This run uses the IHP SG13G2 PDK with a modified .lib file. The gates' delay, capacitance and power values were changed, so the results differ from those of the original IHP SG13G2. The other PDK files (.lef, .gds, wire RC) are unchanged.

`src/rtl/nubus_timeout_if.sv`:
```
// NuBus signal bundle for the bus timeout monitor: sampled bus inputs
// plus the registered /ACK and /TM drive values and their output enables.
interface nubus_timeout_if;
  logic        nub_startn;
  logic        nub_ackn;
  logic [31:0] nub_adn;
  logic        nub_tm1n;
  logic        nub_tm0n;
  logic        nub_ackn_o;
  logic        nub_ackoe;
  logic        nub_tm1n_o;
  logic        nub_tm0n_o;
  logic        nub_tmoe;

  // Monitor side: samples the bus and drives the timeout response.
  modport slave (
    input  nub_startn, nub_ackn, nub_adn, nub_tm1n, nub_tm0n,
    output nub_ackn_o, nub_ackoe, nub_tm1n_o, nub_tm0n_o, nub_tmoe
  );

  // Bus side: owns /START, /ACK, /AD, /TM and observes the response.
  modport master (
    output nub_startn, nub_ackn, nub_adn, nub_tm1n, nub_tm0n,
    input  nub_ackn_o, nub_ackoe, nub_tm1n_o, nub_tm0n_o, nub_tmoe
  );
endinterface

```
`src/rtl/nubus_timeout.sv`:
```
// NuBus bus timeout monitor. Watches for address cycles that no slave
// acknowledges within TIMEOUT clocks, then terminates the transaction with a
// one-clock /ACK carrying bus-timeout status, and records the offending
// address, direction and a saturating timeout count for software.
module nubus_timeout #(
  parameter int TIMEOUT = 255
) (
  input  logic            nub_clkn,
  input  logic            nub_resetn,
  nubus_timeout_if.slave  bus,
  input  logic            enable,
  input  logic            irq_clr,
  output logic            to_irq,
  output logic [31:0]     to_addr,
  output logic            to_write,
  output logic [7:0]      to_count
);

  localparam logic [1:0] ST_IDLE = 2'd0;
  localparam logic [1:0] ST_WAIT = 2'd1;
  localparam logic [1:0] ST_ACK  = 2'd2;

  // Counter value seen at the edge where the timeout fires (start edge is E0).
  localparam logic [7:0] LP_LAST = 8'(TIMEOUT - 1);

  logic [1:0]  r_state;
  logic [1:0]  w_next;
  logic [7:0]  r_cnt;
  logic [31:0] r_shadow_addr;
  logic        r_shadow_write;
  logic        r_drive;
  logic        r_to_irq;
  logic [31:0] r_to_addr;
  logic        r_to_write;
  logic [7:0]  r_to_count;

  logic w_addr_cycle;
  logic w_slave_ack;
  logic w_expire;
  logic w_latch;
  logic w_fire;

  // Attention cycles (/START and /ACK both low) are deliberately not address cycles.
  assign w_addr_cycle = ~bus.nub_startn & bus.nub_ackn;
  assign w_slave_ack  = ~bus.nub_ackn;
  assign w_expire     = (r_cnt == LP_LAST);

  // Next-state logic; abort beats slave ack beats a restart beats expiry.
  always_comb begin
    w_next  = r_state;
    w_latch = 1'b0;
    w_fire  = 1'b0;
    case (r_state)
      ST_IDLE: begin
        if (enable && w_addr_cycle) begin
          w_next  = ST_WAIT;
          w_latch = 1'b1;
        end
      end
      ST_WAIT: begin
        if (!enable) begin
          w_next = ST_IDLE;
        end else if (w_slave_ack) begin
          w_next = ST_IDLE;
        end else if (w_addr_cycle) begin
          w_latch = 1'b1;
        end else if (w_expire) begin
          w_next = ST_ACK;
          w_fire = 1'b1;
        end
      end
      ST_ACK: begin
        w_next = ST_IDLE;
      end
      default: begin
        w_next = ST_IDLE;
      end
    endcase
  end

  // State register, wait counter and shadow copy of the pending start.
  always_ff @(posedge nub_clkn or negedge nub_resetn) begin
    if (!nub_resetn) begin
      r_state        <= ST_IDLE;
      r_cnt          <= 8'd0;
      r_shadow_addr  <= 32'd0;
      r_shadow_write <= 1'b0;
    end else begin
      r_state <= w_next;
      if (w_latch) begin
        r_cnt          <= 8'd0;
        r_shadow_addr  <= ~bus.nub_adn;
        r_shadow_write <= ~bus.nub_tm1n;
      end else if (r_state == ST_WAIT) begin
        r_cnt <= r_cnt + 8'd1;
      end
    end
  end

  // Bus drive flop: high only during the single ACK clock, cleared async by reset.
  always_ff @(posedge nub_clkn or negedge nub_resetn) begin
    if (!nub_resetn) begin
      r_drive <= 1'b0;
    end else begin
      r_drive <= w_fire;
    end
  end

  // Timeout status capture; a timeout setting the irq wins over irq_clr.
  always_ff @(posedge nub_clkn or negedge nub_resetn) begin
    if (!nub_resetn) begin
      r_to_irq   <= 1'b0;
      r_to_addr  <= 32'd0;
      r_to_write <= 1'b0;
      r_to_count <= 8'd0;
    end else begin
      if (w_fire) begin
        r_to_irq   <= 1'b1;
        r_to_addr  <= r_shadow_addr;
        r_to_write <= r_shadow_write;
        if (r_to_count != 8'hFF) begin
          r_to_count <= r_to_count + 8'd1;
        end
      end else if (irq_clr) begin
        r_to_irq <= 1'b0;
      end
    end
  end

  assign bus.nub_ackoe  = r_drive;
  assign bus.nub_tmoe   = r_drive;
  assign bus.nub_ackn_o = ~r_drive;
  assign bus.nub_tm1n_o = ~r_drive;
  assign bus.nub_tm0n_o = 1'b1;

  assign to_irq   = r_to_irq;
  assign to_addr  = r_to_addr;
  assign to_write = r_to_write;
  assign to_count = r_to_count;

endmodule
```
`src/flat_wrapper.sv`:
```
// flat-port wrapper written by rule: the top's interface ports become plain ports
module nubus_timeout_flat 
#(
  parameter int TIMEOUT = 255
)
  (nub_clkn, nub_resetn, enable, irq_clr, to_irq, to_addr, to_write, to_count, bus_nub_startn, bus_nub_ackn, bus_nub_adn, bus_nub_tm1n, bus_nub_tm0n, bus_nub_ackn_o, bus_nub_ackoe, bus_nub_tm1n_o, bus_nub_tm0n_o, bus_nub_tmoe);
  nubus_timeout_if bus_i ();
  input  logic nub_clkn;
  input  logic nub_resetn;
  input  logic enable;
  input  logic irq_clr;
  output logic to_irq;
  output logic [31:0] to_addr;
  output logic to_write;
  output logic [7:0] to_count;
  input wire logic [$bits(bus_i.nub_startn)-1:0] bus_nub_startn;
  input wire logic [$bits(bus_i.nub_ackn)-1:0] bus_nub_ackn;
  input wire logic [$bits(bus_i.nub_adn)-1:0] bus_nub_adn;
  input wire logic [$bits(bus_i.nub_tm1n)-1:0] bus_nub_tm1n;
  input wire logic [$bits(bus_i.nub_tm0n)-1:0] bus_nub_tm0n;
  output wire logic [$bits(bus_i.nub_ackn_o)-1:0] bus_nub_ackn_o;
  output wire logic [$bits(bus_i.nub_ackoe)-1:0] bus_nub_ackoe;
  output wire logic [$bits(bus_i.nub_tm1n_o)-1:0] bus_nub_tm1n_o;
  output wire logic [$bits(bus_i.nub_tm0n_o)-1:0] bus_nub_tm0n_o;
  output wire logic [$bits(bus_i.nub_tmoe)-1:0] bus_nub_tmoe;
  assign bus_i.nub_startn = bus_nub_startn;
  assign bus_i.nub_ackn = bus_nub_ackn;
  assign bus_i.nub_adn = bus_nub_adn;
  assign bus_i.nub_tm1n = bus_nub_tm1n;
  assign bus_i.nub_tm0n = bus_nub_tm0n;
  assign bus_nub_ackn_o = bus_i.nub_ackn_o;
  assign bus_nub_ackoe = bus_i.nub_ackoe;
  assign bus_nub_tm1n_o = bus_i.nub_tm1n_o;
  assign bus_nub_tm0n_o = bus_i.nub_tm0n_o;
  assign bus_nub_tmoe = bus_i.nub_tmoe;
  nubus_timeout #(.TIMEOUT(TIMEOUT)) u_core (.nub_clkn(nub_clkn), .nub_resetn(nub_resetn), .bus(bus_i), .enable(enable), .irq_clr(irq_clr), .to_irq(to_irq), .to_addr(to_addr), .to_write(to_write), .to_count(to_count));
endmodule
```
`config.mk`:
```
export PLATFORM = ihp-sg13g2
export DESIGN_NAME = nubus_timeout_flat
export DESIGN_NICKNAME = d
export VERILOG_FILES = /design/src/rtl/nubus_timeout_if.sv /design/src/rtl/nubus_timeout.sv /design/src/flat_wrapper.sv
export SDC_FILE = /design/constraint.sdc
export NUM_CORES = 1
export LEC_CHECK = 0
export BUFFER_PORTS_ARGS = -buffer_cell sg13g2_buf_1
export CAP_MARGIN = 30
export CORE_UTILIZATION = 50
export CTS_BUF_LIST = sg13g2_buf_16
export CTS_CLUSTER_DIAMETER = 40
export DETAILED_ROUTE_END_ITERATION = 10
export LIB_FILES = /design/modified/sg13g2_stdcell_typ_1p20V_25C.lib
export PLACE_DENSITY = 0.77
export SLEW_MARGIN = 10
export SYNTH_ARGS = -nofsm -noshare
export SYNTH_HDL_FRONTEND = slang
export SYNTH_SLANG_ARGS = --single-unit
```
`constraint.sdc`:
```
create_clock -name nub_clkn -period 1 [get_ports nub_clkn]
set_input_delay 0 -clock nub_clkn [delete_from_list [all_inputs] [get_ports nub_clkn]]
set_output_delay 0 -clock nub_clkn [all_outputs]
set_load 0.03 [all_outputs]
```
`ihp-sg13g2_excerpts/config.mk`:
```
# From ihp-sg13g2/config.mk (excerpt)
# A value set with ?= is a default, which the design's own settings replace.
export DONT_USE_CELLS += \
sg13g2_lgcp_1 \
sg13g2_sighold \
sg13g2_slgcp_1 \
sg13g2_dfrbp_2
export CORE_MARGIN ?= 17.5
export PLACE_DENSITY ?= 0.65
export MIN_ROUTING_LAYER    ?= Metal2
export MAX_ROUTING_LAYER    ?= Metal5
```
`ihp-sg13g2_excerpts/tech.lef`:
```
# From ihp-sg13g2/lef/sg13g2_tech.lef (excerpt)
LAYER Metal2
  TYPE ROUTING ;
  DIRECTION VERTICAL ;
  PITCH 0.48 ;
  WIDTH 0.20 ;
END Metal2
LAYER Metal3
  TYPE ROUTING ;
  DIRECTION HORIZONTAL ;
  PITCH 0.42 ;
  WIDTH 0.20 ;
END Metal3
LAYER Metal4
  TYPE ROUTING ;
  DIRECTION VERTICAL ;
  PITCH 0.48 ;
  WIDTH 0.20 ;
END Metal4
LAYER Metal5
  TYPE ROUTING ;
  DIRECTION HORIZONTAL ;
  PITCH 0.42 ;
  WIDTH 0.20 ;
END Metal5
# From ihp-sg13g2/lef/sg13g2_stdcell.lef (excerpt)
SITE CoreSite
  CLASS CORE ;
  SIZE 0.48 BY 3.78 ;
END CoreSite
```
`ihp-sg13g2_excerpts/setRC.tcl`:
```
# From ihp-sg13g2/setRC.tcl (excerpt)
# Resistance in kohm and capacitance in pF, per um of wire. Final timing uses extracted values instead.
set_layer_rc -layer Metal2 -resistance 2.53519E-03 -capacitance 1.69121E-04
set_layer_rc -layer Metal3 -resistance 1.54329E-03 -capacitance 1.82832E-04
set_layer_rc -layer Metal4 -resistance 6.31424E-04 -capacitance 1.66454E-04
set_layer_rc -layer Metal5 -resistance 6.84051E-04 -capacitance 8.57431E-05
set_wire_rc -signal -resistance 2.07259E-03 -capacitance 1.73072E-04
set_wire_rc -clock -resistance 2.48603E-03 -capacitance 1.44812E-04
```
`ihp-sg13g2_excerpts/modified/cells.lib`:
```
/* modified .lib: these are not the original PDK's values */
/* Excerpt of the modified library that the flow read. Cells: for some kinds of gate, the type with
   the most total area after synthesis of run 1. It also covers part of the worst setup path after
   layout of run 1. Delay tables are given for some arcs of that path, cut to the rows and columns
   near its slews and loads. Of an arc's conditions, only those that set its delay on the path are
   kept. The other tables are samples, cut to their first index points. Everything else is left out.
   */
/* /design/modified/sg13g2_stdcell_typ_1p20V_25C.lib (modified) */
library (sg13g2_stdcell_typ_1p20V_25C) {
  delay_model : table_lookup;
  capacitive_load_unit (1,pf);
  leakage_power_unit : "1pW";
  time_unit : "1ns";
  voltage_unit : "1V";
  nom_voltage : 1.2;
  power_lut_template (POWER_7x7ds1) {
    variable_1 : input_transition_time;
    variable_2 : total_output_net_capacitance;
  }
  lu_table_template (TIMING_DELAY_7x7ds1) {
    variable_1 : input_net_transition;
    variable_2 : total_output_net_capacitance;
  }
  power_lut_template (passive_POWER_7x1ds1) {
    variable_1 : input_transition_time;
  }
  cell (sg13g2_a21o_1) {
    area : 12.7008;
    cell_leakage_power : 158.296;
    pin (X) {
      direction : "output";
      function : "((A1*A2)+B1)";
      timing () {
        related_pin : "A1";
        timing_sense : positive_unate;
        timing_type : combinational;
        cell_rise (TIMING_DELAY_7x7ds1) {
          index_1 ("0.0186, 0.0966");
          index_2 ("0.001, 0.0234, 0.039");
          values ( \
            "0.0807687, 0.15146, 0.195473", \
            "0.116643, 0.187459, 0.231451" \
          );
        }
      }
    }
    pin (A1) {
      direction : "input";
      capacitance : 0.00304369;
      rise_capacitance : 0.00303518;
      fall_capacitance : 0.00305221;
    }
    pin (A2) {
      direction : "input";
      capacitance : 0.00314422;
      rise_capacitance : 0.00319356;
      fall_capacitance : 0.00309487;
    }
    pin (B1) {
      direction : "input";
      capacitance : 0.00294743;
      rise_capacitance : 0.00301948;
      fall_capacitance : 0.00287539;
    }
  }
  cell (sg13g2_buf_16) {
    area : 45.36;
    cell_leakage_power : 1302.27;
    pin (X) {
      direction : "output";
      function : "A";
    }
    pin (A) {
      direction : "input";
      capacitance : 0.0172204;
      rise_capacitance : 0.0175092;
      fall_capacitance : 0.0169316;
    }
  }
  cell (sg13g2_buf_8) {
    area : 23.5872;
    pin (X) {
      direction : "output";
      function : "A";
      timing () {
        related_pin : "A";
        timing_sense : positive_unate;
        timing_type : combinational;
        cell_rise (TIMING_DELAY_7x7ds1) {
          index_1 ("0.0186, 0.0966");
          index_2 ("0.001, 0.1872");
          values ( \
            "0.0530769, 0.122275", \
            "0.0889946, 0.15931" \
          );
        }
      }
    }
    pin (A) {
      direction : "input";
      capacitance : 0.00865144;
      rise_capacitance : 0.00879594;
      fall_capacitance : 0.00850695;
    }
  }
  cell (sg13g2_dfrbpq_1) {
    area : 48.9888;
    cell_leakage_power : 556.462;
    pin (Q) {
      direction : "output";
      function : "IQ";
    }
    pin (CLK) {
      direction : "input";
      capacitance : 0.00235423;
      rise_capacitance : 0.00252395;
      fall_capacitance : 0.00215622;
      internal_power () {
        rise_power (passive_POWER_7x1ds1) {
          index_1 ("0.0186, 0.0966");
          values ( \
            "0.0058548, 0.00565007" \
          );
        }
      }
    }
    pin (D) {
      direction : "input";
      capacitance : 0.00120668;
      rise_capacitance : 0.0011981;
      fall_capacitance : 0.00121526;
    }
    pin (RESET_B) {
      direction : "input";
      capacitance : 0.00432366;
      rise_capacitance : 0.0043321;
      fall_capacitance : 0.00431662;
    }
    ff (IQ,IQN) {
      clear : "RESET_B'";
      clocked_on : "CLK";
      next_state : "D";
    }
  }
  cell (sg13g2_dfrbpq_2) {
    area : 50.8032;
    pin (Q) {
      direction : "output";
      function : "IQ";
      timing () {
        related_pin : "CLK";
        timing_sense : non_unate;
        timing_type : rising_edge;
        cell_rise (TIMING_DELAY_7x7ds1) {
          index_1 ("0.0186, 0.0966, 0.174");
          index_2 ("0.001, 0.0468");
          values ( \
            "0.142357, 0.203358", \
            "0.174274, 0.235267", \
            "0.196108, 0.257088" \
          );
        }
      }
    }
    pin (CLK) {
      direction : "input";
      capacitance : 0.0023622;
      rise_capacitance : 0.00253221;
      fall_capacitance : 0.00216385;
    }
    pin (D) {
      direction : "input";
      capacitance : 0.00120979;
      rise_capacitance : 0.00120133;
      fall_capacitance : 0.00121825;
    }
    pin (RESET_B) {
      direction : "input";
      capacitance : 0.00436111;
      rise_capacitance : 0.00436992;
      fall_capacitance : 0.00435378;
    }
    ff (IQ,IQN) {
      clear : "RESET_B'";
      clocked_on : "CLK";
      next_state : "D";
    }
  }
  cell (sg13g2_inv_1) {
    area : 5.4432;
    cell_leakage_power : 85.0543;
    pin (Y) {
      direction : "output";
      function : "!(A)";
      timing () {
        related_pin : "A";
        timing_sense : negative_unate;
        timing_type : combinational;
        cell_rise (TIMING_DELAY_7x7ds1) {
          index_1 ("0.0186, 0.0966, 0.174");
          index_2 ("0.001, 0.0234");
          values ( \
            "0.0187139, 0.0772562", \
            "0.0362484, 0.115915", \
            "0.045008, 0.146537" \
          );
        }
      }
    }
    pin (A) {
      direction : "input";
      capacitance : 0.00243733;
      rise_capacitance : 0.00248132;
      fall_capacitance : 0.00239335;
    }
  }
  cell (sg13g2_mux2_1) {
    area : 18.144;
    cell_leakage_power : 172.437;
    pin (X) {
      direction : "output";
      function : "(!S*A0)+(S*A1)";
      timing () {
        related_pin : "S";
        timing_sense : negative_unate;
        timing_type : combinational;
        when : "(A0 * !A1)";
        cell_fall (TIMING_DELAY_7x7ds1) {
          index_1 ("0.0186, 0.0966");
          index_2 ("0.001, 0.0234, 0.039");
          values ( \
            "0.1095, 0.1617, 0.190241", \
            "0.135874, 0.188018, 0.216654" \
          );
        }
      }
      internal_power () {
        related_pin : "S";
        rise_power (POWER_7x7ds1) {
          index_1 ("0.0186, 0.0966");
          index_2 ("0.001, 0.0234");
          values ( \
            "0.00553683, 0.005769", \
            "0.00548111, 0.00570151" \
          );
        }
      }
    }
    pin (A0) {
      direction : "input";
      capacitance : 0.00250249;
      rise_capacitance : 0.00254071;
      fall_capacitance : 0.00246427;
    }
    pin (A1) {
      direction : "input";
      capacitance : 0.00259615;
      rise_capacitance : 0.00263421;
      fall_capacitance : 0.00255809;
    }
    pin (S) {
      direction : "input";
      capacitance : 0.00454528;
      rise_capacitance : 0.00458693;
      fall_capacitance : 0.00450363;
    }
  }
  cell (sg13g2_nand2_1) {
    area : 7.2576;
    cell_leakage_power : 108.057;
    pin (Y) {
      direction : "output";
      function : "!(A*B)";
    }
    pin (A) {
      direction : "input";
      capacitance : 0.00274163;
      rise_capacitance : 0.00278126;
      fall_capacitance : 0.00270201;
    }
    pin (B) {
      direction : "input";
      capacitance : 0.00282921;
      rise_capacitance : 0.00294123;
      fall_capacitance : 0.00271719;
    }
  }
  cell (sg13g2_nand3_1) {
    area : 9.072;
    pin (Y) {
      direction : "output";
      function : "!(A*B*C)";
      timing () {
        related_pin : "C";
        timing_sense : negative_unate;
        timing_type : combinational;
        cell_fall (TIMING_DELAY_7x7ds1) {
          index_1 ("0.0186, 0.0966");
          index_2 ("0.001, 0.0234, 0.039");
          values ( \
            "0.0360052, 0.121283, 0.179829", \
            "0.0522225, 0.140971, 0.19983" \
          );
        }
      }
    }
    pin (A) {
      direction : "input";
      capacitance : 0.00273578;
      rise_capacitance : 0.00276995;
      fall_capacitance : 0.00270161;
    }
    pin (B) {
      direction : "input";
      capacitance : 0.00285902;
      rise_capacitance : 0.00295916;
      fall_capacitance : 0.00275887;
    }
    pin (C) {
      direction : "input";
      capacitance : 0.00283021;
      rise_capacitance : 0.00294524;
      fall_capacitance : 0.00271519;
    }
  }
  cell (sg13g2_nor2_2) {
    area : 10.8864;
    pin (Y) {
      direction : "output";
      function : "!(A+B)";
      timing () {
        related_pin : "A";
        timing_sense : negative_unate;
        timing_type : combinational;
        cell_rise (TIMING_DELAY_7x7ds1) {
          index_1 ("0.0186, 0.0966");
          index_2 ("0.001, 0.0234, 0.039");
          values ( \
            "0.0334854, 0.0902726, 0.128826", \
            "0.0533189, 0.116363, 0.155593" \
          );
        }
      }
    }
    pin (A) {
      direction : "input";
      capacitance : 0.00504889;
      rise_capacitance : 0.00500911;
      fall_capacitance : 0.00508866;
    }
    pin (B) {
      direction : "input";
      capacitance : 0.00487576;
      rise_capacitance : 0.00500347;
      fall_capacitance : 0.00474803;
    }
  }
  cell (sg13g2_nor4_1) {
    area : 10.8864;
    cell_leakage_power : 86.7928;
    pin (Y) {
      direction : "output";
      function : "!(A+B+C+D)";
    }
    pin (A) {
      direction : "input";
      capacitance : 0.00259847;
      rise_capacitance : 0.00256859;
      fall_capacitance : 0.00262835;
    }
    pin (B) {
      direction : "input";
      capacitance : 0.00261261;
      rise_capacitance : 0.00260467;
      fall_capacitance : 0.00262054;
    }
    pin (C) {
      direction : "input";
      capacitance : 0.00258593;
      rise_capacitance : 0.00259797;
      fall_capacitance : 0.00257388;
    }
    pin (D) {
      direction : "input";
      capacitance : 0.00246435;
      rise_capacitance : 0.00254428;
      fall_capacitance : 0.00238444;
    }
  }
  cell (sg13g2_o21ai_1) {
    area : 9.072;
    cell_leakage_power : 164.632;
    pin (Y) {
      direction : "output";
      function : "!((A1+A2)*B1)";
      timing () {
        related_pin : "A1";
        timing_sense : negative_unate;
        timing_type : combinational;
        cell_rise (TIMING_DELAY_7x7ds1) {
          index_1 ("0.0186, 0.0966, 0.174");
          index_2 ("0.001, 0.0234");
          values ( \
            "0.0614942, 0.205737", \
            "0.0877204, 0.235549", \
            "0.104773, 0.261064" \
          );
        }
      }
      internal_power () {
        related_pin : "B1";
        rise_power (POWER_7x7ds1) {
          index_1 ("0.0186, 0.0966, 0.174");
          index_2 ("0.001, 0.0234");
          values ( \
            "0.00163983, 0.00213711", \
            "0.00149133, 0.00190857", \
            "0.0016349, 0.0017685" \
          );
        }
      }
    }
    pin (A1) {
      direction : "input";
      capacitance : 0.0028321;
      rise_capacitance : 0.00290991;
      fall_capacitance : 0.00275429;
    }
    pin (A2) {
      direction : "input";
      capacitance : 0.0028061;
      rise_capacitance : 0.00296313;
      fall_capacitance : 0.00264907;
    }
    pin (B1) {
      direction : "input";
      capacitance : 0.00269609;
      rise_capacitance : 0.00277168;
      fall_capacitance : 0.0026205;
    }
  }
  cell (sg13g2_or4_1) {
    area : 14.5152;
    cell_leakage_power : 96.805;
    pin (X) {
      direction : "output";
      function : "(A+B+C+D)";
      timing () {
        related_pin : "C";
        timing_sense : positive_unate;
        timing_type : combinational;
        cell_fall (TIMING_DELAY_7x7ds1) {
          index_1 ("0.0186, 0.0966");
          index_2 ("0.001, 0.0234, 0.039");
          values ( \
            "0.166238, 0.252877, 0.294672", \
            "0.191865, 0.279143, 0.320768" \
          );
        }
      }
    }
    pin (A) {
      direction : "input";
      capacitance : 0.00209616;
      rise_capacitance : 0.00210683;
      fall_capacitance : 0.00208549;
    }
    pin (B) {
      direction : "input";
      capacitance : 0.00202269;
      rise_capacitance : 0.00205112;
      fall_capacitance : 0.00199427;
    }
    pin (C) {
      direction : "input";
      capacitance : 0.00199616;
      rise_capacitance : 0.00203745;
      fall_capacitance : 0.00195487;
    }
    pin (D) {
      direction : "input";
      capacitance : 0.00192965;
      rise_capacitance : 0.00201412;
      fall_capacitance : 0.00184519;
    }
  }
  cell (sg13g2_tiehi) {
    area : 7.2576;
    cell_leakage_power : 47.0335;
    pin (L_HI) {
      direction : "output";
      function : "1";
    }
  }
  cell (sg13g2_xnor2_1) {
    area : 14.5152;
    cell_leakage_power : 212.296;
    pin (Y) {
      direction : "output";
      function : "!(A^B)";
      timing () {
        related_pin : "A";
        timing_sense : non_unate;
        timing_type : combinational;
        cell_rise (TIMING_DELAY_7x7ds1) {
          index_1 ("0.0186, 0.0966, 0.174");
          index_2 ("0.001, 0.0234");
          values ( \
            "0.0331816, 0.113713", \
            "0.0499821, 0.133336", \
            "0.0604188, 0.150284" \
          );
        }
      }
    }
    pin (A) {
      direction : "input";
      capacitance : 0.00449743;
      rise_capacitance : 0.00452398;
      fall_capacitance : 0.00447088;
    }
    pin (B) {
      direction : "input";
      capacitance : 0.00407065;
      rise_capacitance : 0.00408769;
      fall_capacitance : 0.00405361;
    }
  }
}
```
(results with the modified .lib)
* Word level (Yosys, flattened, before mapping)
Cells that the tools add are included.
** Storage, ports and cells
- Output and inout port bits :: 47
- Register bits after elaboration :: 86
- Input port bits :: 40
** Cells by class
- Eq/ne operators :: 6
- Mux-type cells :: 20
- Reduce and logical (&&, ||, !) cells :: 6
- Bitwise gates (word level) :: 5
- Add/sub/neg operators :: 2
** Operators with widths (number)
- 32-bit NOT :: 1
- 8-bit by 1-bit adder with 8-bit output, second input constant :: 2
- 8-bit two-way mux :: 2
- 1-bit two-way mux :: 11
- 2-bit two-way mux :: 5
- 8-bit equality test, second input constant :: 1
- 8-bit != test, second input constant :: 1
- 4-bit by 3-bit != test with 1-bit output, second input constant :: 1
- 4-bit != test, second input constant :: 1
- 2-bit case mux with 2 select lines :: 1
- 2-bit nonzero test :: 2
- 1-bit NOT :: 3
- 3-bit AND reduction :: 1
- 2-bit by 1-bit equality test with 1-bit output, second input constant :: 1
- 2-bit zero test :: 1
- 2-bit by 1-bit != test with 1-bit output, second input constant :: 1
- 1-bit case mux with 2 select lines :: 1
- 2-bit AND reduction :: 1
- 1-bit AND :: 1
- 1-bit logical AND :: 1

* Logic depth before layout (Yosys ltp)
Gate-level depths: netlist of run 1.
- Depth in word-level cells :: 7
- Depth in mapped cells :: 7

* Least setup slack after synthesis of run 1
No wires, ideal clock.
- Path kind :: flip-flop to flip-flop
- Start point :: register u_core.r_cnt[2]
- End point :: register u_core.r_to_addr[10] (netlist: u_core.to_addr[10])
- Clock period less this slack :: 0.916 ns
- Slack :: 0.084 ns
- Arrival time :: 0.815 ns
- Setup time :: 0.102 ns
- Path buffers :: 3
- Stages on the path, launching flop included :: 8
- Required time :: 0.898 ns
- Path through :: dfrbpq_1 -> nand2_2 -> or4_1 -> buf_4 -> nor2_2 -> buf_8 -> buf_16 -> mux2_1
** Between the ends
- Longest elaborated chain between the ends :: 6
** Ends and longest elaborated chain
- from (decl) :: line nubus_timeout.sv:28 : logic [7:0] r_cnt;
- from (signal assigned) :: line nubus_timeout.sv:95 : r_cnt <= r_cnt + 8'd1;
- 8-bit equality test :: line nubus_timeout.sv:46 : assign w_expire = (r_cnt == LP_LAST);
- 1-bit two-way mux :: line nubus_timeout.sv:67 : end else if (w_expire) begin
- 1-bit two-way mux :: line nubus_timeout.sv:65 : end else if (w_addr_cycle) begin
- 1-bit two-way mux :: line nubus_timeout.sv:63 : end else if (w_slave_ack) begin
- 1-bit two-way mux :: line nubus_timeout.sv:61 : if (!enable) begin
- 1-bit two-way mux :: line nubus_timeout.sv:53 : case (r_state)
- to (signal assigned) :: line nubus_timeout.sv:119 : r_to_addr <= r_shadow_addr;
- to (decl) :: line nubus_timeout.sv:33 : logic [31:0] r_to_addr;
No other way between the ends.
A chain may end at the register's enable or synchronous reset.

* Worst setup path after layout of run 1
- Start point :: register u_core.r_cnt[6]
- End point :: register u_core.r_to_addr[24] (netlist: u_core.to_addr[24])
Same word-level chain as after synthesis.

* Cells and area after synthesis of run 1, for the excerpt's cell types
** Instances and area
- dfrbpq_1 :: number 86, total area 4213.0 um^2
- mux2_1 :: number 37, total area 671.3 um^2
- o21ai_1 :: number 36, total area 326.6 um^2
- nand2_1 :: number 41, total area 297.6 um^2
- buf_16 :: number 3, total area 136.1 um^2
- xnor2_1 :: number 8, total area 116.1 um^2
- nor4_1 :: number 7, total area 76.2 um^2
- inv_1 :: number 8, total area 43.5 um^2
- or4_1 :: number 2, total area 29.0 um^2
- buf_8 :: number 1, total area 23.6 um^2
- a21o_1 :: number 1, total area 12.7 um^2
- nor2_2 :: number 1, total area 10.9 um^2
- nand3_1 :: number 1, total area 9.1 um^2
- tiehi :: number 1, total area 7.3 um^2
- types not in the excerpt (14) :: number 45, total area 424.6 um^2
- total :: number 278, total area 6397.6 um^2

* Slew, load and delay along the final worst setup path of run 1
Loads are pin plus wire capacitance. Wire resistance can move a delay away from a plain table lookup.
** Start of the path
- Path kind :: flip-flop to flip-flop
- Launch clock arrival :: 0.1951 ns
** Arc by arc
- dfrbpq_2 :: arc CLK to Q, edge in and out rise to rise, input wire delay 0.0000 ns, input slew 0.0226 ns, fanout 3, load 0.0174 pF, arc delay 0.1657 ns
- nand3_1 :: arc C to Y, edge in and out rise to fall, input wire delay 0.0002 ns, input slew 0.0408 ns, fanout 2, load 0.0078 pF, arc delay 0.0668 ns
- or4_1 :: arc C to X, edge in and out fall to fall, input wire delay 0.0001 ns, input slew 0.0554 ns, fanout 2, load 0.0107 pF, arc delay 0.2159 ns
- nor2_2 :: arc A to Y, edge in and out fall to rise, input wire delay 0.0001 ns, input slew 0.0652 ns, fanout 2, load 0.0139 pF, arc delay 0.0802 ns
- buf_8 :: arc A to X, edge in and out rise to rise, input wire delay 0.0001 ns, input slew 0.0736 ns, fanout 8, load 0.0612 pF, arc delay 0.1004 ns
- buf_8 :: arc A to X, edge in and out rise to rise, input wire delay 0.0015 ns, input slew 0.0419 ns, fanout 8, load 0.0539 pF, arc delay 0.0832 ns
- mux2_1 :: arc S to X, edge in and out rise to fall, input wire delay 0.0008 ns, input slew 0.0374 ns, fanout 1, load 0.0072 pF, arc delay 0.1303 ns
** At the end point
- Arrival time :: 1.0405 ns
- Required time :: 1.0998 ns
- Slack :: 0.0593 ns

(results with the modified .lib)
==> impl_metrics.json, run 1 <==
{
  "status": "finished, violations left",
  "violations": "fanout limit",
  "drive_above_1_share": 0.0754,
  "grt_pass1_wl_um": 18700,
  "clockRootBuffer": "buf_16",
  "synthTopCellsByArea": "dfrbpq_1 66%, mux2_1 10%, o21ai_1 5.1%",
  "power_switching_uw": 1290,
  "first_global_vias": 2665,
  "initial_utilization": 0.517,
  "yosysUniqueCellTypes": 28,
  "die_x_um": 148,
  "grt.overflow.total": 0,
  "num_antenna_cells": 0,
  "worstSetupPathType": "flip-flop to flip-flop",
  "path_cells": "nand3_1, or4_1, nor2_2, buf_8, buf_8, mux2_1",
  "grt_use_total": 0.0768,
  "cts_sinks": 86,
  "htreeDepth": 4,
  "drc": 0,
  "period_share": 0.941,
  "taps": 0,
  "cp_slowest_cell": "or4_1",
  "rsz0062_at_grt": "no",
  "hold_viol_final": 0,
  "critPathMaxFanout": 8,
  "ys_seq_area_frac": 0.659,
  "synth_top_area_frac": 0.659,
  "crit_arrival_ns": 1.04,
  "grt_max_degree": 17,
  "layout.nets": 483,
  "synth_area_um2": 6400,
  "port_buffers": 84,
  "dieArea_um2": 21900,
  "crit_required_ns": 1.10,
  "intPower_uw": 4970,
  "nFillCells": 514,
  "gp_congestion": 0.537,
  "fp.dieH_um": 148,
  "vias_per_cell": 5.65,
  "cp-start-kind": "flip-flop",
  "vias": 2549,
  "syn_avg_cell_area_um2": 23.0,
  "area_growth_pct": 33.7,
  "irDropWorstVdd_v": 0.0123,
  "clkLatencyLatePin_ns": 0.20,
  "cts_tree": "done",
  "ys_warn_count": 1,
  "setup-violations-final": 0,
  "maxCapViolations": 0,
  "post-route-util": 0.692,
  "synth_fp_nets": 318,
  "hold_path.class": "primary input to flip-flop",
  "hpwl_um": 8520,
  "cpMostUsedCell": "buf_8",
  "maxSlewViolCount": 0,
  "rows": 29,
  "numCtsBuffers": 17,
  "fin_skew_ns": 0.00528,
  "pwr-share-comb": 0.059,
  "max_freq_mhz": 1060,
  "worstMarginPinSlew_ns": 0.347,
  "min_period_ns": 0.941,
  "antenna_found_initial": 0,
  "switching_share": 0.206,
  "p_leak_uw": 0.280,
  "final_common_cell": "buf_1",
  "drt_iter0_markers": 140,
  "seq_power_share": 0.438,
  "wl_per_cell_um": 26.3,
  "relSlewSlack": 0.862,
  "cpPeakStageDelay_ns": 0.22,
  "power-per-cell-area_nw_per_um2": 731,
  "firstDrtPassIters": 4,
  "io_pins": 87,
  "layout_common_cells": "119 x buf_1, 82 x dfrbpq_1, 41 x nand2_1",
  "cp-end-kind": "flip-flop",
  "clk_pin_slew_ns": 0.02,
  "cts_buffer_depth": 2,
  "ant_nets": 0,
  "fanout_violations": 1,
  "finalSetupTns_ns": 0,
  "synth_area_leader_cell": "dfrbpq_1",
  "drt_wl_total_um": 11900,
  "ys_ff_latch": 86,
  "ys.flop_type": "dfrbpq_1",
  "coreArea_um2": 12400,
  "p_clk_frac": 0.504,
  "synth_cells": 278
}
[path summary, 6_finish.rpt]
kind,from,end,slack (ns),cells past startpoint
min in group asynchronous,nub_resetn,u_core.to_count[5],0.16,2
worst max-delay path,u_core.r_cnt[6],u_core.to_addr[24],0.06,6
max in group asynchronous,nub_resetn,u_core.to_addr[22],0.52,3
worst min register to register,u_core.r_shadow_addr[1],u_core.r_shadow_addr[1],0.22,2
worst min-delay path,bus_nub_startn,u_core.r_cnt[7],0.07,3
worst max register to register,u_core.r_cnt[6],u_core.to_addr[24],0.06,6
[sequential cells by signal, summed over array words and instances (netlist names)]
register / count
u_core.r_shadow_addr: 32
u_core.to_addr: 32
u_core.r_cnt: 8
u_core.to_count: 8
u_core.r_state: 2
u_core.bus.nub_ackoe: 1
u_core.r_shadow_write: 1
u_core.to_irq: 1
u_core.to_write: 1
[cell families after synthesis]
logic type / count (synthesis) / share of synthesized area
muxes: 37 / 0.105
buffers and inverters: 26 / 0.0493
and+or+nand+nor: 80 / 0.109
xor gates and xnor gates: 10 / 0.0227
other: 1 / 0.00113
AOI/OAI and AO/OA: 38 / 0.0545
DFF: 86 / 0.659
[final cells by class]
type                       instances  area [um^2]  share of cell area
inverter                           8         43.5             0.00509
timing repair buffer             164         1600               0.187
multi-input combinational        165         1860               0.218
tie                                1         7.26            0.000848
clock inverter                    10         54.4             0.00636
sequential                        86         4220               0.493
clock buffer                      17          771              0.0901
[power groups by stage]
stage / combinational (uW) / clock, uW / sequential [uW]
finish: 367 / 3150 / 2740
global route: 417 / 3310 / 2760
CTS: 365 / 3180 / 2730
detailed placement: 284 / 0 / 2750
global placement: 261 / 0 / 2740
floorplan: 149 / 0 / 2720
[synth_stat cells, drive strengths merged, types with 2 or more instances]
master,instances
buf,18
dfrbpq,86
inv,8
mux2,37
nand2,42
nand2b,4
nand4,4
nor2,10
nor3,5
nor4,8
o21ai,36
or3,2
or4,2
xnor2,8
xor2,2
[per-stage QoR]
| step | std cells | power, uW | area (um^2) | worst slack, ns | hold WS, ns |
|---|---|---|---|---|---|
| after detailed placement | 385 | 3030 | 7100 | 0.0446 | 0.127 |
| after CTS | 448 | 6280 | 8520 | 0.0289 | 0.0529 |
| final | 451 | 6250 | 8550 | 0.0593 | 0.0740 |
| after floorplan | 278 | 2870 | 6400 | 0.0836 | 0.0690 |
| after global placement | 385 | 3000 | 7100 | 0.0613 | 0.126 |
| after global routing | 451 | 6490 | 8550 | 0.00434 | 0.0778 |
[per-layer routing]
metal	part of all wire	wire [um]	vias to the layer above	global-route usage
Metal3	0.42	4930	27	0.110
Metal5	0	0	-	0
Metal2	0.58	6830	1156	0.208
Metal1	-	-	1366	-
Metal4	0.0094	112	0	0
[timing repair]
| action | 4_1_cts | 5_1_grt |
|---|---|---|
| endpoints found under the hold margin | 35 | 0 |
| hold buffers | 36 | 0 |
| resized for setup | 0 | 7 |
| endpoints found under the setup margin | 0 | 6 |
| setup buffers | 0 | 3 |
[worst max-delay path, delay by kind of cell (launching register included)]
family                 cells  cell delay, ns
and+or+nand+nor            3            0.37
buffers and inverters      2            0.18
DFF                        1            0.17
muxes                      1            0.13
Power figures use the tool's default switching activity.
==> inputs of run 2 (changes only) <==
ABC_AREA = 1   (was not set)
GPL_TIMING_DRIVEN = 0   (was not set)
PLACE_DENSITY = 0.76   (was 0.77)
(results with the modified .lib)
==> run 2 against run 1 <==
The flow still finishes with violations (fanout limit). Count of clock-buffer cells in the layout unchanged. Sequential power down 2%. Total power up 0.58%. Via count up 18%. Global-route usage up 0.58 points. Routed wire length up 12%. Synthesized area up 4.4%. Clock skew up 0.0050 ns. Largest cell class unchanged.
==> impl_metrics.json, run 2 <==
{
  "hold_path.class": "primary input to flip-flop",
  "taps": 0,
  "max_freq_mhz": 1020,
  "synth-compound-area-share": 0.0973,
  "ys_warn_count": 1,
  "clk_pin_slew_ns": 0.02,
  "area_growth_pct": 35.3,
  "status": "finished, violations left",
  "timing.rr.start": "u_core.r_state[1]",
  "layout.nets": 590,
  "r2r_end": "u_core.to_irq",
  "timing.final.ws_setup_ns": 0.0183,
  "grt_pass1_wl_um": 20600,
  "synth_fp_nets": 417,
  "antenna_found_initial": 0,
  "maxSlewViolCount": 0,
  "violations": "fanout limit",
  "p_clk_frac": 0.503,
  "cp-end-kind": "flip-flop",
  "switching_share": 0.217,
  "worstSetupPathType": "flip-flop to flip-flop",
  "synthTopCellsByArea": "dfrbpq_1 63%, nand2_1 11%, o21ai_1 9.1%",
  "power_switching_uw": 1360,
  "p_leak_uw": 0.296,
  "grt_use_total": 0.0825,
  "vias_per_cell": 5.37,
  "ys.flop_type": "dfrbpq_1",
  "drive_above_1_share": 0.109,
  "nFillCells": 607,
  "numCtsBuffers": 17,
  "synth_top_area_frac": 0.631,
  "clockRootBuffer": "buf_16",
  "whs_endpoint": "u_core.bus.nub_ackoe",
  "relSlewSlack": 0.918,
  "seq_power_share": 0.427,
  "hold_viol_final": 0,
  "preCtsSetupSlack_ns": -0.339,
  "clkLatencyLatePin_ns": 0.20,
  "crit_arrival_ns": 1.08,
  "pwr-share-comb": 0.070,
  "multiInputGateArea_um2": 1870,
  "synth_mux_area_frac": 0,
  "synth_comb_area_leader": "simple AND/OR/NAND/NOR gates",
  "intPower_uw": 4930,
  "wl_per_cell_um": 23.8,
  "worstMarginPinSlew_ns": 0.205,
  "io_pins": 87,
  "cp-start-kind": "flip-flop",
  "r2r_cells": 6,
  "yosys.area_share.simple": 0.169,
  "drt_iter0_markers": 182,
  "cts_tree": "done",
  "dieArea_um2": 22700,
  "yosysMostFrequentCell": "nand2_1",
  "firstDrtPassIters": 4,
  "post-route-util": 0.691,
  "synth_area_leader_cell": "dfrbpq_1",
  "vias": 2999,
  "coreArea_um2": 13100,
  "htreeDepth": 4,
  "fp.dieH_um": 151,
  "cts_buffer_depth": 2,
  "yosysUniqueCellTypes": 26,
  "synth_cells": 377,
  "synth_area_um2": 6680,
  "critPathMaxFanout": 4,
  "final_common_cell": "buf_1",
  "grt_max_degree": 17,
  "worstHoldPathCells": 3,
  "ys_seq_area_frac": 0.631,
  "setup-violations-final": 0,
  "layout_common_cells": "112 x buf_1, 97 x nand2_1, 82 x dfrbpq_1",
  "maxCapViolations": 0,
  "irDropWorstVdd_v": 0.0128,
  "crit_required_ns": 1.10,
  "gp_congestion": 0.470,
  "min_period_ns": 0.982,
  "fanout_violations": 1,
  "synth_common_cells": "97 x nand2_1, 86 x dfrbpq_1, 67 x o21ai_1",
  "regArea_um2": 4220,
  "first_global_vias": 3100,
  "drt_wl_total_um": 13300,
  "initial_utilization": 0.511,
  "syn_avg_cell_area_um2": 17.7,
  "power-per-cell-area_nw_per_um2": 696,
  "rows": 30,
  "num_antenna_cells": 0,
  "min-delay-start": "bus_nub_startn",
  "grt.overflow.total": 0,
  "period_share": 0.982,
  "port_buffers": 84,
  "regToRegSetupSlack_ns": 0.02,
  "cts_sinks": 86,
  "fin_skew_ns": 0.0103,
  "drc": 0,
  "hpwl_um": 9840,
  "synthXorXnorAreaFrac": 0.0109,
  "die_x_um": 151,
  "ys_ff_latch": 86,
  "ant_nets": 0
}
run 2: cell types whose count changed after synthesis, sizes merged, moves of 2 or more:
cell / before / now
o21ai: 36 / 67
and3: 0 / 3
inv: 8 / 52
nand2: 42 / 100
nand3: 1 / 13
nor2: 10 / 15
xnor2: 8 / 3
nor4: 8 / 0
or3: 2 / 0
mux2: 37 / 0
or4: 2 / 0
nand4: 4 / 1
run 2: layout make-up:
cell class | count | share of cell area
flip-flops and latches | 86 | 0.467
multi-input cells | 219 | 0.207
repair buffers | 154 | 0.167
clock buffers | 17 | 0.0854
plain buffers | 19 | 0.0344
inverters | 52 | 0.0327
clock inverters | 10 | 0.00603
tie cells | 1 | 0.000804
run 2: through the flow:
step                hold WS (ns)  setup TNS [ns]  cells  area, um^2  total power [uW]
floorplan                 0.0699               0    377        6680              2860
CTS                      0.00889               0    554        8940              6330
global route              0.0110         -0.0215    558        9030              6540
global placement           0.124          -71.66    461        7290              3020
detailed placement         0.126          -11.45    492        7510              3050
finish                    0.0172               0    558        9030              6290
run 2: routing by layer:
layer | share of wire | global-route usage | vias to the layer above | routed length (um)
Metal1 | - | - | 1605 | -
Metal2 | 0.58 | 0.224 | 1332 | 7670
Metal3 | 0.40 | 0.118 | 62 | 5280
Metal4 | 0.024 | 0.000611 | 0 | 315
Metal5 | 0 | 0 | - | 0
run 2: worst max path at each step:
| stage | end | depth (start not counted) | start | slack (ns) |
|---|---|---|---|---|
| 6_report | u_core.to_irq | 6 | u_core.r_state[1] | 0.02 |
| 5_1_grt | u_core.to_irq | 6 | u_core.r_state[1] | -0.02 |
| 4_1_cts | u_core.to_addr[14] | 10 | u_core.r_cnt[1] | 0.004 |
| 3_5_place_dp | u_core.to_addr[20] | 10 | u_core.r_cnt[1] | -0.34 |
| 3_3_place_gp | u_core.to_addr[25] | 1 | nub_resetn | -0.85 |
| 2_1_floorplan | u_core.to_count[0] | 7 | u_core.to_count[0] | 0.26 |
run 2: worst max-delay path: stages, from the launching register on:
cell	delay, ns
dfrbpq_2	0.17
inv_4	0.02
nand2_2	0.04
nor2_2	0.09
nand3_1	0.10
o21ai_1	0.10
dlygate4sd3_1	0.36
run 2: cell families after synthesis:
logic type | after synthesis
compound gates | 71
xor+xnor | 5
buf+inv | 71
flops | 86
other cells | 1
simple gates | 143
run 2: power groups by stage:
stage | logic (uW) | clock network [uW] | registers (uW)
2_1_floorplan | 156 | 0 | 2710
3_3_place_gp | 328 | 0 | 2690
3_5_place_dp | 364 | 0 | 2690
4_1_cts | 441 | 3210 | 2680
5_1_grt | 500 | 3330 | 2700
6_report | 441 | 3170 | 2680
run 2: what timing repair did:
item                                    in CTS  in global routing
hold buffers                                35                  0
gates cloned                                 0                  0
pin swaps                                    0                  2
hold endpoints to repair                    34                  0
setup buffers                                0                  4
gates resized for setup                     11                 12
endpoints found under the setup margin      39                 60
==> inputs of run 3 (changes only) <==
CELL_PAD_IN_SITES_DETAIL_PLACEMENT = 0   (was not set)
CELL_PAD_IN_SITES_GLOBAL_PLACEMENT = 1   (was not set)
CORE_MARGIN = 24   (was not set)
CORE_UTILIZATION = 43   (was 50)
PLACE_DENSITY = not set   (was 0.76)
PLACE_DENSITY_LB_ADDON = 0.1   (was not set)
(results with the modified .lib)
==> run 3 against run 2 <==
The run still ends with fanout limit unresolved. Sequential share of layout area up 0.082 points. Worst setup slack improved by 0.045 ns. Critical endpoint is now u_core.to_addr[13]. First-iteration DRC count fell by 39%. Utilization shrank 9.2 points. Routed wire length grew 2.6%. Non-clock buffer count decreased by 2. Sequential cell count stayed put. Highest routed layer unchanged. Fmax rose by 4.8%. Final area down 0.26%.
==> impl_metrics.json, run 3 (synthesis results as in run 2) <==
{
  "crit_arrival_ns": 1.02,
  "drc": 0,
  "hpwl_um": 10200,
  "r2r_cells": 10,
  "finalSetupTns_ns": 0,
  "final_common_cell": "buf_1",
  "power-per-cell-area_nw_per_um2": 698,
  "coreArea_um2": 15000,
  "period_share": 0.937,
  "antenna_found_initial": 0,
  "fanout_violations": 1,
  "clk_pin_slew_ns": 0.02,
  "path_cells": "nand2_1, nor3_2, nand2_1, nor2_2, buf_8, buf_8, buf_8, buf_4, nand2_1, o21ai_1",
  "worstSetupEndpoint": "u_core.to_addr[13]",
  "hold_viol_final": 0,
  "power_uw": 6290,
  "maxSlewViolCount": 0,
  "die_x_um": 173,
  "initial_utilization": 0.444,
  "grt.overflow.total": 0,
  "violations": "fanout limit",
  "num_antenna_cells": 0,
  "fin_skew_ns": 0.0130,
  "grt_use_total": 0.0650,
  "cp-start-kind": "flip-flop",
  "rows": 32,
  "worstMarginPinSlew_ns": 0.211,
  "timing.rr.start": "u_core.r_cnt[6]",
  "post-route-util": 0.599,
  "max_freq_mhz": 1070,
  "gp_congestion": 0.480,
  "firstDrtPassIters": 4,
  "clkLatencyLatePin_ns": 0.20,
  "io_pins": 87,
  "irDropWorstVdd_v": 0.0202,
  "relSlewSlack": 0.916,
  "fp.dieH_um": 173,
  "cp_slowest_cell": "dfrbpq_1",
  "hold_path.class": "primary input to flip-flop",
  "htreeDepth": 4,
  "cts_buffer_depth": 2,
  "first_global_vias": 3157,
  "min_period_ns": 0.937,
  "cts_sinks": 86,
  "critical_path_cell_count": 10,
  "grt_max_degree": 17,
  "status": "finished, violations left",
  "ant_nets": 0,
  "maxCapViolations": 0,
  "setup-violations-final": 0,
  "worstSetupPathType": "flip-flop to flip-flop",
  "clockRootBuffer": "buf_16",
  "taps": 0,
  "wl_per_cell_um": 24.5,
  "postLayoutCellArea_um2": 9010,
  "crit_required_ns": 1.08,
  "layout_common_cells": "110 x buf_1, 97 x nand2_1, 84 x dfrbpq_1",
  "numCtsBuffers": 17,
  "timing.final.ws_setup_ns": 0.0629,
  "critPathMaxFanout": 8,
  "drt_iter0_markers": 111,
  "dieArea_um2": 29800,
  "r2r_end": "u_core.to_addr[13]",
  "grt_pass1_wl_um": 21300,
  "cp_top_family": "buffers and inverters",
  "cpPeakStageDelay_ns": 0.16,
  "vias": 2880,
  "port_buffers": 84,
  "drt_wl_total_um": 13600,
  "path_buf_inv": 4,
  "worstSetupStartpoint": "u_core.r_cnt[6]",
  "p_leak_uw": 0.392,
  "layout.nets": 588,
  "cts_tree": "done",
  "drive_above_1_share": 0.103,
  "preCtsSetupSlack_ns": -0.284,
  "vias_per_cell": 5.18,
  "placed_cell_area_um2": 7500,
  "area_growth_pct": 34.9,
  "regToRegSetupSlack_ns": 0.06,
  "cp-end-kind": "flip-flop"
}
-- run 3: per-stage QoR --
stage	hold slack [ns]	cells
floorplan	0.0699	377
global placement	0.124	461
detailed placement	0.126	491
CTS	0.00694	554
global route	0.0374	556
finish	0.0175	556
-- run 3: tightest hold or removal path, cell delays in order --
cell and delay (ns):
buf_1 0.06, nand2_1 0.02, nor2_2 0.03, nand3_1 0.04, nor2b_1 0.03
-- run 3: power breakdown --
group / internal (uW) / switching [uW]
clock: 2150 / 1030
combinational: 195 / 242
sequential: 2580 / 91.7
-- run 3: repair_timing --
action | in CTS | in global routing
hold buffers | 36 | 0
pin swaps | 0 | 3
resized for setup | 12 | 8
setup buffers | 0 | 2
hold endpoints to repair | 35 | 0
setup endpoints to repair | 53 | 33
-- run 3: worst min path at each step --
stage / startpoint / end / slack [ns] / cells after the start
floorplan: bus_nub_adn[13] / u_core.r_shadow_addr[13] / 0.07 / 1
global placement: bus_nub_adn[28] / u_core.r_shadow_addr[28] / 0.12 / 2
detailed placement: bus_nub_adn[15] / u_core.r_shadow_addr[15] / 0.13 / 2
CTS: enable / u_core.r_state[1] / 0.007 / 5
global route: enable / u_core.r_state[1] / 0.04 / 5
finish: enable / u_core.r_state[1] / 0.02 / 5
-- run 3: area by class of cell --
class / count / area [um^2]
buffer: 19 / 310
clock buffer: 17 / 771
multi-input combinational: 219 / 1870
tie: 1 / 7.26
fill: 802 / 6030
inverter: 52 / 294
clock inverter: 10 / 54.4
timing repair buffer: 152 / 1490
sequential: 86 / 4220
-- run 3: per-layer routing --
| layer | wire length (um) | vias up | GRT usage |
|---|---|---|---|
| Metal1 | - | 1608 | - |
| Metal2 | 7890 | 1262 | 0.174 |
| Metal3 | 5690 | 10 | 0.0952 |
| Metal4 | 38 | 0 | 0 |
| Metal5 | 0 | - | 0 |
